## config.mk

```make
export PLATFORM = ihp-sg13g2
export DESIGN_NAME = csr_access_unit
export DESIGN_NICKNAME = d
export VERILOG_FILES = /design/src/rtl/csr_access_unit.sv
export SDC_FILE = /design/constraint.sdc
export NUM_CORES = 1
export LEC_CHECK = 0
export BUFFER_PORTS_ARGS = -buffer_cell sg13g2_buf_2
export CAP_MARGIN = 20
export CELL_PAD_IN_SITES_DETAIL_PLACEMENT = 2
export CELL_PAD_IN_SITES_GLOBAL_PLACEMENT = 2
export CORE_MARGIN = 20
export CORE_UTILIZATION = 37
export DETAILED_ROUTE_END_ITERATION = 6
export PLACE_DENSITY_LB_ADDON = 0.1
export SLEW_MARGIN = 20
export SYNTH_ARGS = -nofsm -noshare
export SYNTH_HDL_FRONTEND = slang
export SYNTH_SLANG_ARGS = --single-unit
export TNS_END_PERCENT = 20
```

## constraint.sdc

```tcl
create_clock -name clk_i -period 4.6 [get_ports clk_i]
set_clock_uncertainty 0.2 [all_clocks]
set_input_delay 0.23 -clock clk_i [delete_from_list [all_inputs] [get_ports clk_i]]
set_output_delay 0.23 -clock clk_i [all_outputs]
set_load 0.02 [all_outputs]
```

## src/rtl/csr_access_unit.sv

```systemverilog
// csr_access_unit: initiator side of the CSR register-file port.
// Sequences one Zicsr instruction at a time through read, modify and optional write,
// then returns the old CSR value (or an illegal-access flag) to writeback.
module csr_access_unit (
    input  logic        clk_i,
    input  logic        reset_i,
    input  logic        req_valid_i,
    output logic        req_ready_o,
    input  logic [2:0]  funct3_i,
    input  logic [11:0] csr_addr_i,
    input  logic [4:0]  rs1_idx_i,
    input  logic [31:0] rs1_val_i,
    input  logic [4:0]  rd_i,
    output logic [11:0] csr_sel_o,
    output logic [31:0] csr_din_o,
    output logic        csr_we_o,
    input  logic [31:0] csr_dout_i,
    output logic        resp_valid_o,
    input  logic        resp_ready_i,
    output logic [4:0]  resp_rd_o,
    output logic [31:0] resp_data_o,
    output logic        resp_illegal_o
);

    typedef enum logic [1:0] {StIdle, StRead, StWrite, StResp} state_e;

    state_e      state_q, state_d;
    logic [1:0]  op_q, op_d;            // funct3[1:0]: 01 write, 10 set, 11 clear
    logic [11:0] addr_q, addr_d;
    logic [4:0]  rs1_idx_q, rs1_idx_d;
    logic [4:0]  rd_q, rd_d;
    logic [31:0] operand_q, operand_d;
    logic [31:0] old_q, old_d;
    logic        req_ready_q, req_ready_d;
    logic [11:0] sel_q, sel_d;
    logic [31:0] din_q, din_d;
    logic        we_q, we_d;
    logic        resp_valid_q, resp_valid_d;
    logic [4:0]  resp_rd_q, resp_rd_d;
    logic [31:0] resp_data_q, resp_data_d;
    logic        resp_illegal_q, resp_illegal_d;

    logic        write_intent;
    logic        read_only;
    logic [31:0] new_val;

    // Decode of the latched instruction; new value is formed from the live read data in READ
    // so that din can be registered for WRITE (it equals the value captured into old_q).
    always_comb begin
        write_intent = (op_q == 2'b01) || (rs1_idx_q != 5'd0);
        read_only    = (addr_q[11:10] == 2'b11);
        unique case (op_q)
            2'b10:   new_val = csr_dout_i | operand_q;
            2'b11:   new_val = csr_dout_i & ~operand_q;
            default: new_val = operand_q;
        endcase
    end

    // Next-state and next-output logic for the access sequencer.
    always_comb begin
        state_d        = state_q;
        op_d           = op_q;
        addr_d         = addr_q;
        rs1_idx_d      = rs1_idx_q;
        rd_d           = rd_q;
        operand_d      = operand_q;
        old_d          = old_q;
        req_ready_d    = req_ready_q;
        sel_d          = 12'd0;
        din_d          = 32'd0;
        we_d           = 1'b0;
        resp_valid_d   = resp_valid_q;
        resp_rd_d      = resp_rd_q;
        resp_data_d    = resp_data_q;
        resp_illegal_d = resp_illegal_q;

        unique case (state_q)
            StIdle: begin
                if (req_valid_i) begin
                    op_d        = funct3_i[1:0];
                    addr_d      = csr_addr_i;
                    rs1_idx_d   = rs1_idx_i;
                    rd_d        = rd_i;
                    operand_d   = funct3_i[2] ? {27'd0, rs1_idx_i} : rs1_val_i;
                    req_ready_d = 1'b0;
                    if (funct3_i[1:0] == 2'b00) begin
                        // Reserved funct3: respond at once, never touch the CSR port
                        state_d        = StResp;
                        resp_valid_d   = 1'b1;
                        resp_rd_d      = rd_i;
                        resp_data_d    = 32'd0;
                        resp_illegal_d = 1'b1;
                    end else begin
                        state_d = StRead;
                        sel_d   = csr_addr_i;
                    end
                end
            end
            StRead: begin
                old_d   = csr_dout_i;
                state_d = StWrite;
                sel_d   = addr_q;
                din_d   = new_val;
                we_d    = write_intent && !read_only;
            end
            StWrite: begin
                state_d        = StResp;
                resp_valid_d   = 1'b1;
                resp_rd_d      = rd_q;
                resp_illegal_d = write_intent && read_only;
                resp_data_d    = (write_intent && read_only) ? 32'd0 : old_q;
            end
            StResp: begin
                if (resp_ready_i) begin
                    state_d        = StIdle;
                    req_ready_d    = 1'b1;
                    resp_valid_d   = 1'b0;
                    resp_rd_d      = 5'd0;
                    resp_data_d    = 32'd0;
                    resp_illegal_d = 1'b0;
                end
            end
            default: begin
                state_d     = StIdle;
                req_ready_d = 1'b1;
            end
        endcase
    end

    // State and registered outputs; reset abandons any access not yet in WRITE.
    always_ff @(posedge clk_i or posedge reset_i) begin
        if (reset_i) begin
            state_q        <= StIdle;
            op_q           <= 2'd0;
            addr_q         <= 12'd0;
            rs1_idx_q      <= 5'd0;
            rd_q           <= 5'd0;
            operand_q      <= 32'd0;
            old_q          <= 32'd0;
            req_ready_q    <= 1'b1;
            sel_q          <= 12'd0;
            din_q          <= 32'd0;
            we_q           <= 1'b0;
            resp_valid_q   <= 1'b0;
            resp_rd_q      <= 5'd0;
            resp_data_q    <= 32'd0;
            resp_illegal_q <= 1'b0;
        end else begin
            state_q        <= state_d;
            op_q           <= op_d;
            addr_q         <= addr_d;
            rs1_idx_q      <= rs1_idx_d;
            rd_q           <= rd_d;
            operand_q      <= operand_d;
            old_q          <= old_d;
            req_ready_q    <= req_ready_d;
            sel_q          <= sel_d;
            din_q          <= din_d;
            we_q           <= we_d;
            resp_valid_q   <= resp_valid_d;
            resp_rd_q      <= resp_rd_d;
            resp_data_q    <= resp_data_d;
            resp_illegal_q <= resp_illegal_d;
        end
    end

    assign req_ready_o    = req_ready_q;
    assign csr_sel_o      = sel_q;
    assign csr_din_o      = din_q;
    assign csr_we_o       = we_q;
    assign resp_valid_o   = resp_valid_q;
    assign resp_rd_o      = resp_rd_q;
    assign resp_data_o    = resp_data_q;
    assign resp_illegal_o = resp_illegal_q;

endmodule

```

==> impl_metrics.ini, run 1 <==
[finish]
final.fill_count = 2096
fin_util_pct = 51.7
final_area_um2 = 18100
drive_gt1_share_pct = 21.8
fin_cells = 1062
antenna_cells = 0
synthToLayoutAreaGrowth_pct = 36.2
nets = 1142

[setup_path]
crit_path_max_fanout = 8
cpMaxStageDelayCell = a221oi_1
critical_path_arrival_ns = 2.08
r2r_start = state_q[1]
cp-startpoint = req_valid_i
cp-start-kind = primary input
worst-path-buf-inv = 5
reg2reg_slack_ns = 2.58
critPathRequiredTime_ns = 4.63
cp-end-kind = flip-flop
cpLargestDelayFamily = buffers and inverters
worstPathCellList = dlygate4sd3_1, buf_2, nor2b_1, a221oi_1, buf_1, buf_1, buf_1, nand2_1, o21ai_1
max_stage_delay_ns = 0.47
path_common_cell = buf_1
criticalPathCategory = in2reg

[timing]
period_share_pct = 44.6
whs_ns = 0.0287
rsz0062_at_grt = false
max_freq_ghz = 0.488
hold_viol = 0
setup_violations = 0
finalWorstSetupSlack_ns = 2.55
slew_headroom_pct = 77.8
drv_fanout = 1
post-route-min-period_ns = 2.05
fin_tns_setup_ns = 0
drv_slew = 0
worst_pin_slew_ns = 0.558

[drt]
wl_per_cell_um = 32.6
metal2_length_um = 20200
wl_um = 34700
wl_metal3_um = 14400
first_iter_violations = 194
num_vias = 5989
drcViolationCount = 0
firstDrtPassIters = 4
ant_nets = 0
wl_metal4_um = 81
avgViaCountPerCell = 5.64

[clocking]
cts_tree = done
clk_pin_slew_worst_paths_ns = 0.03
htree_levels = 5
cts_root_buf = buf_8
clock-sinks = 175
clk-insertion-delay-late_ns = 0.37
cts.path.max_buffers = 3
cts_buffers = 49

[placed_design]
io_buffers = 177
place_inst = 903
place.gp.congestion = 0.538
dp_slack_ns = 2.55
dp_hpwl_um = 25300
place_area_um2 = 15000

[global_routing]
grt_pass1_vias = 6924
grt_pass1_wl_um = 52600
grtUsageTotal_pct = 8.80
overflow = 0
antenna_found_initial = 0
grt_start_max_net_pins = 17

[yosys]
synth_comb_area_leader = simple AND/OR/NAND/NOR gates
syn_nets = 777
synth-simple-area-share_pct = 14.2
synth_area_um2 = 13300
yosys_warnings = 1
yosysUniqueCellTypes = 24
synth.yosys.seq_area_share_pct = 64.4
yosys_register_bits = 175
synth.area.mux_share_pct = 3.29
netlist_instances = 684
syn-mean-instance-area_um2 = 19.5
synthXorXnorAreaFrac_pct = 0
synth_compound_area_share_pct = 12.2

[power_and_ir_drop]
p_leak_nw = 1180
power_mw = 6.00
peakVddDrop_v = 0.00350
p_per_area_nw_per_um2 = 331

[floorplanning]
initial_core_util_pct = 38.0
fp.dieH_um = 230
num_io_pins = 178
core_um2 = 35000
row_count = 49
die_w_um = 230
dieArea_um2 = 52700
well_tap_count = 0

[flow_run]
drv_cap = 0

[min_path]
hold_class = in2async

[run_status]
status = finished, violations left
violations = fanout limit
==> power by group <==
part           total (mW)  internal [mW]  switching (mW)
registers            3.07           2.88           0.191
logic                1.38          0.570           0.814
clock network        1.55           1.04           0.505
==> timing repair <==
action                    CTS  global route
hold endpoints to repair  140             0
gates resized for setup     0             0
setup buffers               0             0
hold buffers               95             0
==> synthesized netlist by cell type <==
cell	count	area share, %
nand2_1	106	5.8
o21ai_1	107	7.3
and2_1	15	1.0
a21oi_1	11	0.75
nor3_1	5	0.34
nand2b_1	29	2.0
buf_2	9	0.61
buf_16	3	1.0
nor2_2	2	0.16
a221oi_1	1	0.11
buf_1	21	1.1
a21o_1	14	1.3
buf_4	10	1.1
or4_1	1	0.11
a22oi_1	33	2.7
inv_1	40	1.6
nor2_1	34	1.9
buf_8	2	0.35
nor2b_2	2	0.19
mux2_1	23	3.1
mux2_2	1	0.15
dfrbpq_1	175	64
nor2b_1	39	2.7
nor3_2	1	0.12
==> sequential cells by signal, summed over array words and instances, names as in the netlist, 2 cells and up <==
signal	flops
csr_din_o	32
old_q	32
operand_q	32
resp_data_o	32
addr_q	12
csr_sel_o	12
rd_q	5
resp_rd_o	5
rs1_idx_q	5
op_q	2
state_q	2
==> area by class of cell <==
class                   instances  area (um^2)  share of cell area [%]
multi-input cells             424         3950                    21.8
inverters                      40          218                    1.20
clock buffers                  49         1500                    8.30
clock inverters                15         81.6                   0.451
repair buffers                359         3790                    20.9
flip-flops and latches        175         8570                    47.3
==> kinds of logic (layout without fill, tap and decap cells) <==
logic type | after synthesis | in the layout
AOI/OAI and AO/OA | 166 | 166
buffers and inverters | 85 | 463
DFF | 175 | 175
muxes | 24 | 24
and+or+nand+nor | 234 | 234
==> final timing paths <==
path | endpoint | cells after the start
max reg2reg | resp_data_o[17] | 8
min reg2reg | resp_data_o[7] | 2
max | resp_data_o[17] | 9
min in group clk_i | operand_q[10] | 4
min | csr_din_o[9] | 2
max in group asynchronous | old_q[27] | 8
==> cell usage in the layout, fill, tap and decap left out, drive strengths merged, types with 6 or more instances in the layout <==
cell,synthesis,final
dlygate4sd3,0,95
nand2,106,106
nor2,36,36
dfrbpq,175,175
o21ai,107,107
a21o,14,14
a22oi,33,33
nor3,6,6
and2,15,15
mux2,24,24
nand2b,29,29
nor2b,41,41
inv,40,55
a21oi,11,11
buf,45,313
==> worst reg2reg max path, stage by stage (launching register included) <==
cell	delay, ns
dfrbpq_1	0.17
buf_1	0.14
nor2b_2	0.14
a221oi_1	0.38
buf_1	0.26
buf_1	0.19
buf_1	0.22
nand2_1	0.12
o21ai_1	0.07
==> metal layers <==
metal | vias up | track usage [%] | share of wire [%]
Metal3 | 18 | 13.2 | 42
Metal5 | - | 0 | 0
Metal1 | 3149 | - | -
Metal4 | 0 | 0 | 0.23
Metal2 | 2822 | 23.0 | 58
Note: power is estimated with default switching activity, not from simulation.
==> inputs of run 2 (changes only) <==
--- a/config.mk
+++ b/config.mk
@@ -10,7 +10,7 @@
 export CELL_PAD_IN_SITES_DETAIL_PLACEMENT = 2
 export CELL_PAD_IN_SITES_GLOBAL_PLACEMENT = 2
 export CORE_MARGIN = 20
-export CORE_UTILIZATION = 37
+export CORE_UTILIZATION = 33
 export DETAILED_ROUTE_END_ITERATION = 6
 export PLACE_DENSITY_LB_ADDON = 0.1
 export SLEW_MARGIN = 20
==> constraint.sdc (replaced) <==
create_clock -name clk_i -period 1.87 [get_ports clk_i]
set_clock_uncertainty 0.2 [all_clocks]
set_input_delay 0.0935 -clock clk_i [delete_from_list [all_inputs] [get_ports clk_i]]
set_output_delay 0.0935 -clock clk_i [all_outputs]
set_load 0.02 [all_outputs]
==> run 2 against run 1 <==
The run still ends with fanout limit unresolved. Core utilization is 4.2 points lower. Critical path depth is 2 lower. Sequential power is 150% higher. Non-clock buffer count is 38 higher. Worst hold slack worse by 0.0081 ns. Largest cell class unchanged.
==> impl_metrics.ini, run 2 (synthesis results as in run 1) <==
[run_status]
status = finished, violations left
violations = fanout limit

[placed_design]
place_area_um2 = 15100
io_buffers = 177
place.gp.congestion = 0.563
dp_hpwl_um = 25700

[drt]
drcViolationCount = 0
num_vias = 6108
wl_metal3_um = 14800
wl_per_cell_um = 31.7
ant_nets = 0
wl_um = 34900
firstDrtPassIters = 4
metal2_length_um = 19900
first_iter_violations = 204
wl_metal4_um = 98
avgViaCountPerCell = 5.55

[setup_path]
crit_path_max_fanout = 7
critPathRequiredTime_ns = 1.92
critical_path_arrival_ns = 1.76
cp-start-kind = flip-flop
ff2ff_path_depth = 7
criticalPathCategory = reg2reg
cp-end-kind = flip-flop

[finish]
drive_gt1_share_pct = 21.9
antenna_cells = 0
final_area_um2 = 18700
synthToLayoutAreaGrowth_pct = 40.5
nets = 1180
final_cell_mix = buf_2, dfrbpq_1, dlygate4sd3_1
final_common_cell = buf_2

[clocking]
cts_root_buf = buf_8
cts_buffers = 49
clk-insertion-delay-late_ns = 0.37
htree_levels = 5
clk_pin_slew_worst_paths_ns = 0.03
cts.path.max_buffers = 3
cts-resized-gates = 0
cts_tree = done
clock-sinks = 175

[floorplanning]
core_um2 = 39300
row_count = 52
num_io_pins = 178
die_w_um = 241
well_tap_count = 0
dieArea_um2 = 58000
initial_core_util_pct = 33.8
fp.dieH_um = 241

[timing]
slew_headroom_pct = 70.5
rsz0062_at_grt = false
drv_slew = 0
period_share_pct = 91.4
drv_fanout = 1
max_freq_ghz = 0.585
whs_ns = 0.0206
fin_tns_setup_ns = 0
setup_violations = 0
hold_viol = 0
worst_pin_slew_ns = 0.739
post-route-min-period_ns = 1.71

[global_routing]
overflow = 0
antenna_found_initial = 0
grt_start_max_net_pins = 17
grtUsageTotal_pct = 7.99
grt_pass1_vias = 7101
grt_pass1_wl_um = 53500

[flow_run]
drv_cap = 0

[min_path]
hold_class = in2reg
whs_path_depth = 4

[power_and_ir_drop]
peakVddDrop_v = 0.0107
p_leak_nw = 1430
p_per_area_nw_per_um2 = 794
[run 2: cell count changes in the layout (fill, tap and decap cells not counted), sizes merged]
cell / before / now
buf: 313 / 325
dlygate4sd3: 95 / 121
[run 2: final cells by class]
type                    count  area, um^2
multi-input cells         424        3950
inverters                  40         223
fillers                  2398       20600
clock inverters            15        81.6
repair buffers            397        4360
flip-flops and latches    175        8570
clock buffers              49        1500
[run 2: per-stage QoR]
stage | utilization, % | worst slack [ns] | instances | power, mW
after floorplan | - | 0.603 | 684 | 9.75
after global placement | 38.5 | 0.232 | 915 | 10.8
after detailed placement | 38.5 | 0.143 | 915 | 10.9
after CTS | 47.5 | 0.132 | 1100 | 15.0
after global routing | 47.5 | 0.0388 | 1100 | 15.6
final | 47.5 | 0.161 | 1100 | 14.9
[run 2: final timing paths]
check | end | from | slack, ns
min in group asynchronous | operand_q[8] | reset_i | 0.13
max reg2reg | csr_sel_o[8] | state_q[0] | 0.16
max in group asynchronous | rd_q[4] | reset_i | 0.73
min reg2reg | resp_data_o[23] | resp_data_o[23] | 0.08
min | operand_q[31] | funct3_i[2] | 0.02
max | csr_sel_o[8] | state_q[0] | 0.16
[run 2: metal layers]
| layer | vias to the layer above | GRT usage, % | share of wire, % |
|---|---|---|---|
| Metal5 | - | 0 | 0 |
| Metal4 | 0 | 0 | 0.28 |
| Metal3 | 24 | 12.3 | 43 |
| Metal2 | 2862 | 20.6 | 57 |
| Metal1 | 3222 | - | - |
[run 2: worst max-delay path, stage by stage (launching register included)]
cell           delay [ns]
dfrbpq_1             0.23
inv_1                0.11
nor2_2               0.13
buf_1                0.18
buf_1                0.18
and2_1               0.13
a21o_1               0.07
dlygate4sd3_1        0.36
[run 2: where the power goes]
part / internal [mW] / total [mW] / switching (mW)
Sequential: 7.08 / 7.53 / 0.448
Combinational: 1.51 / 3.53 / 2.02
Clock: 2.56 / 3.79 / 1.23
[run 2: what timing repair did]
item                                    in CTS  in global routing
endpoints found under the setup margin       0                  0
endpoints found under the hold margin      151                  0
setup buffers                                0                  0
hold buffers                               121                  0
==> inputs of run 3 (changes only) <==
--- a/config.mk
+++ b/config.mk
@@ -10,7 +10,7 @@
 export CELL_PAD_IN_SITES_DETAIL_PLACEMENT = 2
 export CELL_PAD_IN_SITES_GLOBAL_PLACEMENT = 2
 export CORE_MARGIN = 20
-export CORE_UTILIZATION = 33
+export CORE_UTILIZATION = 37
 export DETAILED_ROUTE_END_ITERATION = 6
 export PLACE_DENSITY_LB_ADDON = 0.1
 export SLEW_MARGIN = 20
==> constraint.sdc (replaced) <==
create_clock -name clk_i -period 1.7 [get_ports clk_i]
set_clock_uncertainty 0.2 [all_clocks]
set_input_delay 0.085 -clock clk_i [delete_from_list [all_inputs] [get_ports clk_i]]
set_output_delay 0.085 -clock clk_i [all_outputs]
set_load 0.02 [all_outputs]
==> run 3 against run 2 <==
The run ends with hold timing, fanout limit unresolved. Sequential share of layout area grew 0.089 points. Global-route usage is 0.85 points higher. Worst hold slack worse by 0.022 ns. Via count shrank 0.20%. Count of clock-buffer cells in the layout did not move. Core utilization is 5.8 points higher. Power rose by 10%. Fmax is 13% higher. Die area shrank 9.1%. Flip-flop and latch count unchanged. First-iteration DRC count decreased by 3.4%. Critical path type unchanged.
==> impl_metrics.ini, run 3 (synthesis results as in run 1) <==
[floorplanning]
num_io_pins = 178
row_count = 49
dieArea_um2 = 52700
well_tap_count = 0
fp.dieH_um = 230
core_um2 = 35000
die_w_um = 230
initial_core_util_pct = 38.0

[placed_design]
place_inst = 916
place_area_um2 = 15200
dp_hpwl_um = 25700
dp_slack_ns = 0.132
place.gp.congestion = 0.544
io_buffers = 177

[global_routing]
grtUsageTotal_pct = 8.84
metal4_usage_pct = 0
antenna_found_initial = 0
grt_pass1_vias = 6944
busiest_layer = Metal2
grt_pass1_wl_um = 52900
use_metal2_pct = 23.5
grt_start_max_net_pins = 17
metal3_usage_pct = 13.0
overflow = 0

[timing]
drv_slew = 0
rsz0062_at_grt = false
drv_fanout = 1
max_freq_ghz = 0.661
slew_headroom_pct = 89.0
hold_viol = 1
setup_violations = 0
period_share_pct = 89.0
post-route-min-period_ns = 1.51
whs_ns = -0.00107
finalWorstSetupSlack_ns = 0.186
fin_tns_setup_ns = 0
worst_pin_slew_ns = 0.276

[finish]
regArea_um2 = 8570
nets = 1174
final.fill_count = 2066
antenna_cells = 0
final_common_cell = buf_2
synthToLayoutAreaGrowth_pct = 40.3
fin_util_pct = 53.3
final_cell_mix = buf_2, dfrbpq_1, dlygate4sd3_1
final_area_um2 = 18700
fin_cells = 1094
drive_gt1_share_pct = 23.5
multi_input_area_um2 = 3960

[drt]
first_iter_violations = 197
drcViolationCount = 0
avgViaCountPerCell = 5.57
wl_per_cell_um = 31.9
wl_um = 34900
num_vias = 6096
firstDrtPassIters = 4
ant_nets = 0

[power_and_ir_drop]
p_per_area_nw_per_um2 = 878
power_mw = 16.4
peakVddDrop_v = 0.0127
p_leak_nw = 1160

[setup_path]
crit_path_max_fanout = 8
worstPathCellList = inv_1, nand2_2, buf_8, buf_2, buf_2, buf_1, nand2_1, o21ai_1
cp-start-kind = flip-flop
critPathRequiredTime_ns = 1.74
worst-path-buf-inv = 5
critical_path_arrival_ns = 1.55
criticalPathCategory = reg2reg
cp-end-kind = flip-flop
cpLargestDelayFamily = buffers and inverters
path_common_cell = buf_2
max_stage_delay_ns = 0.27
cpMaxStageDelayCell = dfrbpq_1

[run_status]
status = finished, violations left
violations = hold timing, fanout limit

[clocking]
cts_tree = done
htree_levels = 5
clk_pin_slew_worst_paths_ns = 0.03
clk-insertion-delay-late_ns = 0.37
clock-sinks = 175
cts_root_buf = buf_8
cts.path.max_buffers = 3
cts_buffers = 49

[flow_run]
drv_cap = 0

[min_path]
hold_class = in2reg
-- run 3: cell count changes in the layout (fill, tap and decap cells not counted), sizes merged --
cell / change
dlygate4sd3: -7
buf: +1
-- run 3: final timing paths --
check / from / to / slack, ns / cells after the start
max in group asynchronous: reset_i / old_q[15] / 0.58 / 6
min in group asynchronous: reset_i / state_q[1] / 0.16 / 3
hold / removal: funct3_i[2] / operand_q[5] / -0.001 / 4
hold reg to reg: resp_data_o[22] / resp_data_o[22] / 0.09 / 2
setup reg to reg: state_q[0] / operand_q[21] / 0.19 / 8
setup / recovery: state_q[0] / operand_q[21] / 0.19 / 8
-- run 3: final cells by class --
cell class | instances | share of cell area [%]
Sequential cell | 175 | 45.9
Timing Repair Buffer | 391 | 23.2
Multi-Input combinational cell | 424 | 21.2
Clock buffer | 49 | 8.06
Inverter | 40 | 1.20
Clock inverter | 15 | 0.438
-- run 3: tightest hold or removal path, cell delays in order --
cell      delay, ns
buf_2          0.13
buf_1          0.16
nand2b_1       0.11
o21ai_1        0.05
-- run 3: what timing repair did --
item,CTS,global route
setup buffers,0,0
setup endpoints to repair,0,2
hold endpoints to repair,168,0
hold buffers,114,0
gates resized for setup,0,1
-- run 3: power by group --
group          internal [mW]  switching, mW  total (mW)
registers               7.79          0.513        8.30
logic                   1.68           2.24        3.92
clock network           2.82           1.35        4.17
-- run 3: routing by layer --
metal | vias to the layer above | wire length (um)
Metal1 | 3222 | -
Metal4 | 0 | 160
Metal5 | - | 0
Metal3 | 27 | 14500
Metal2 | 2847 | 20300
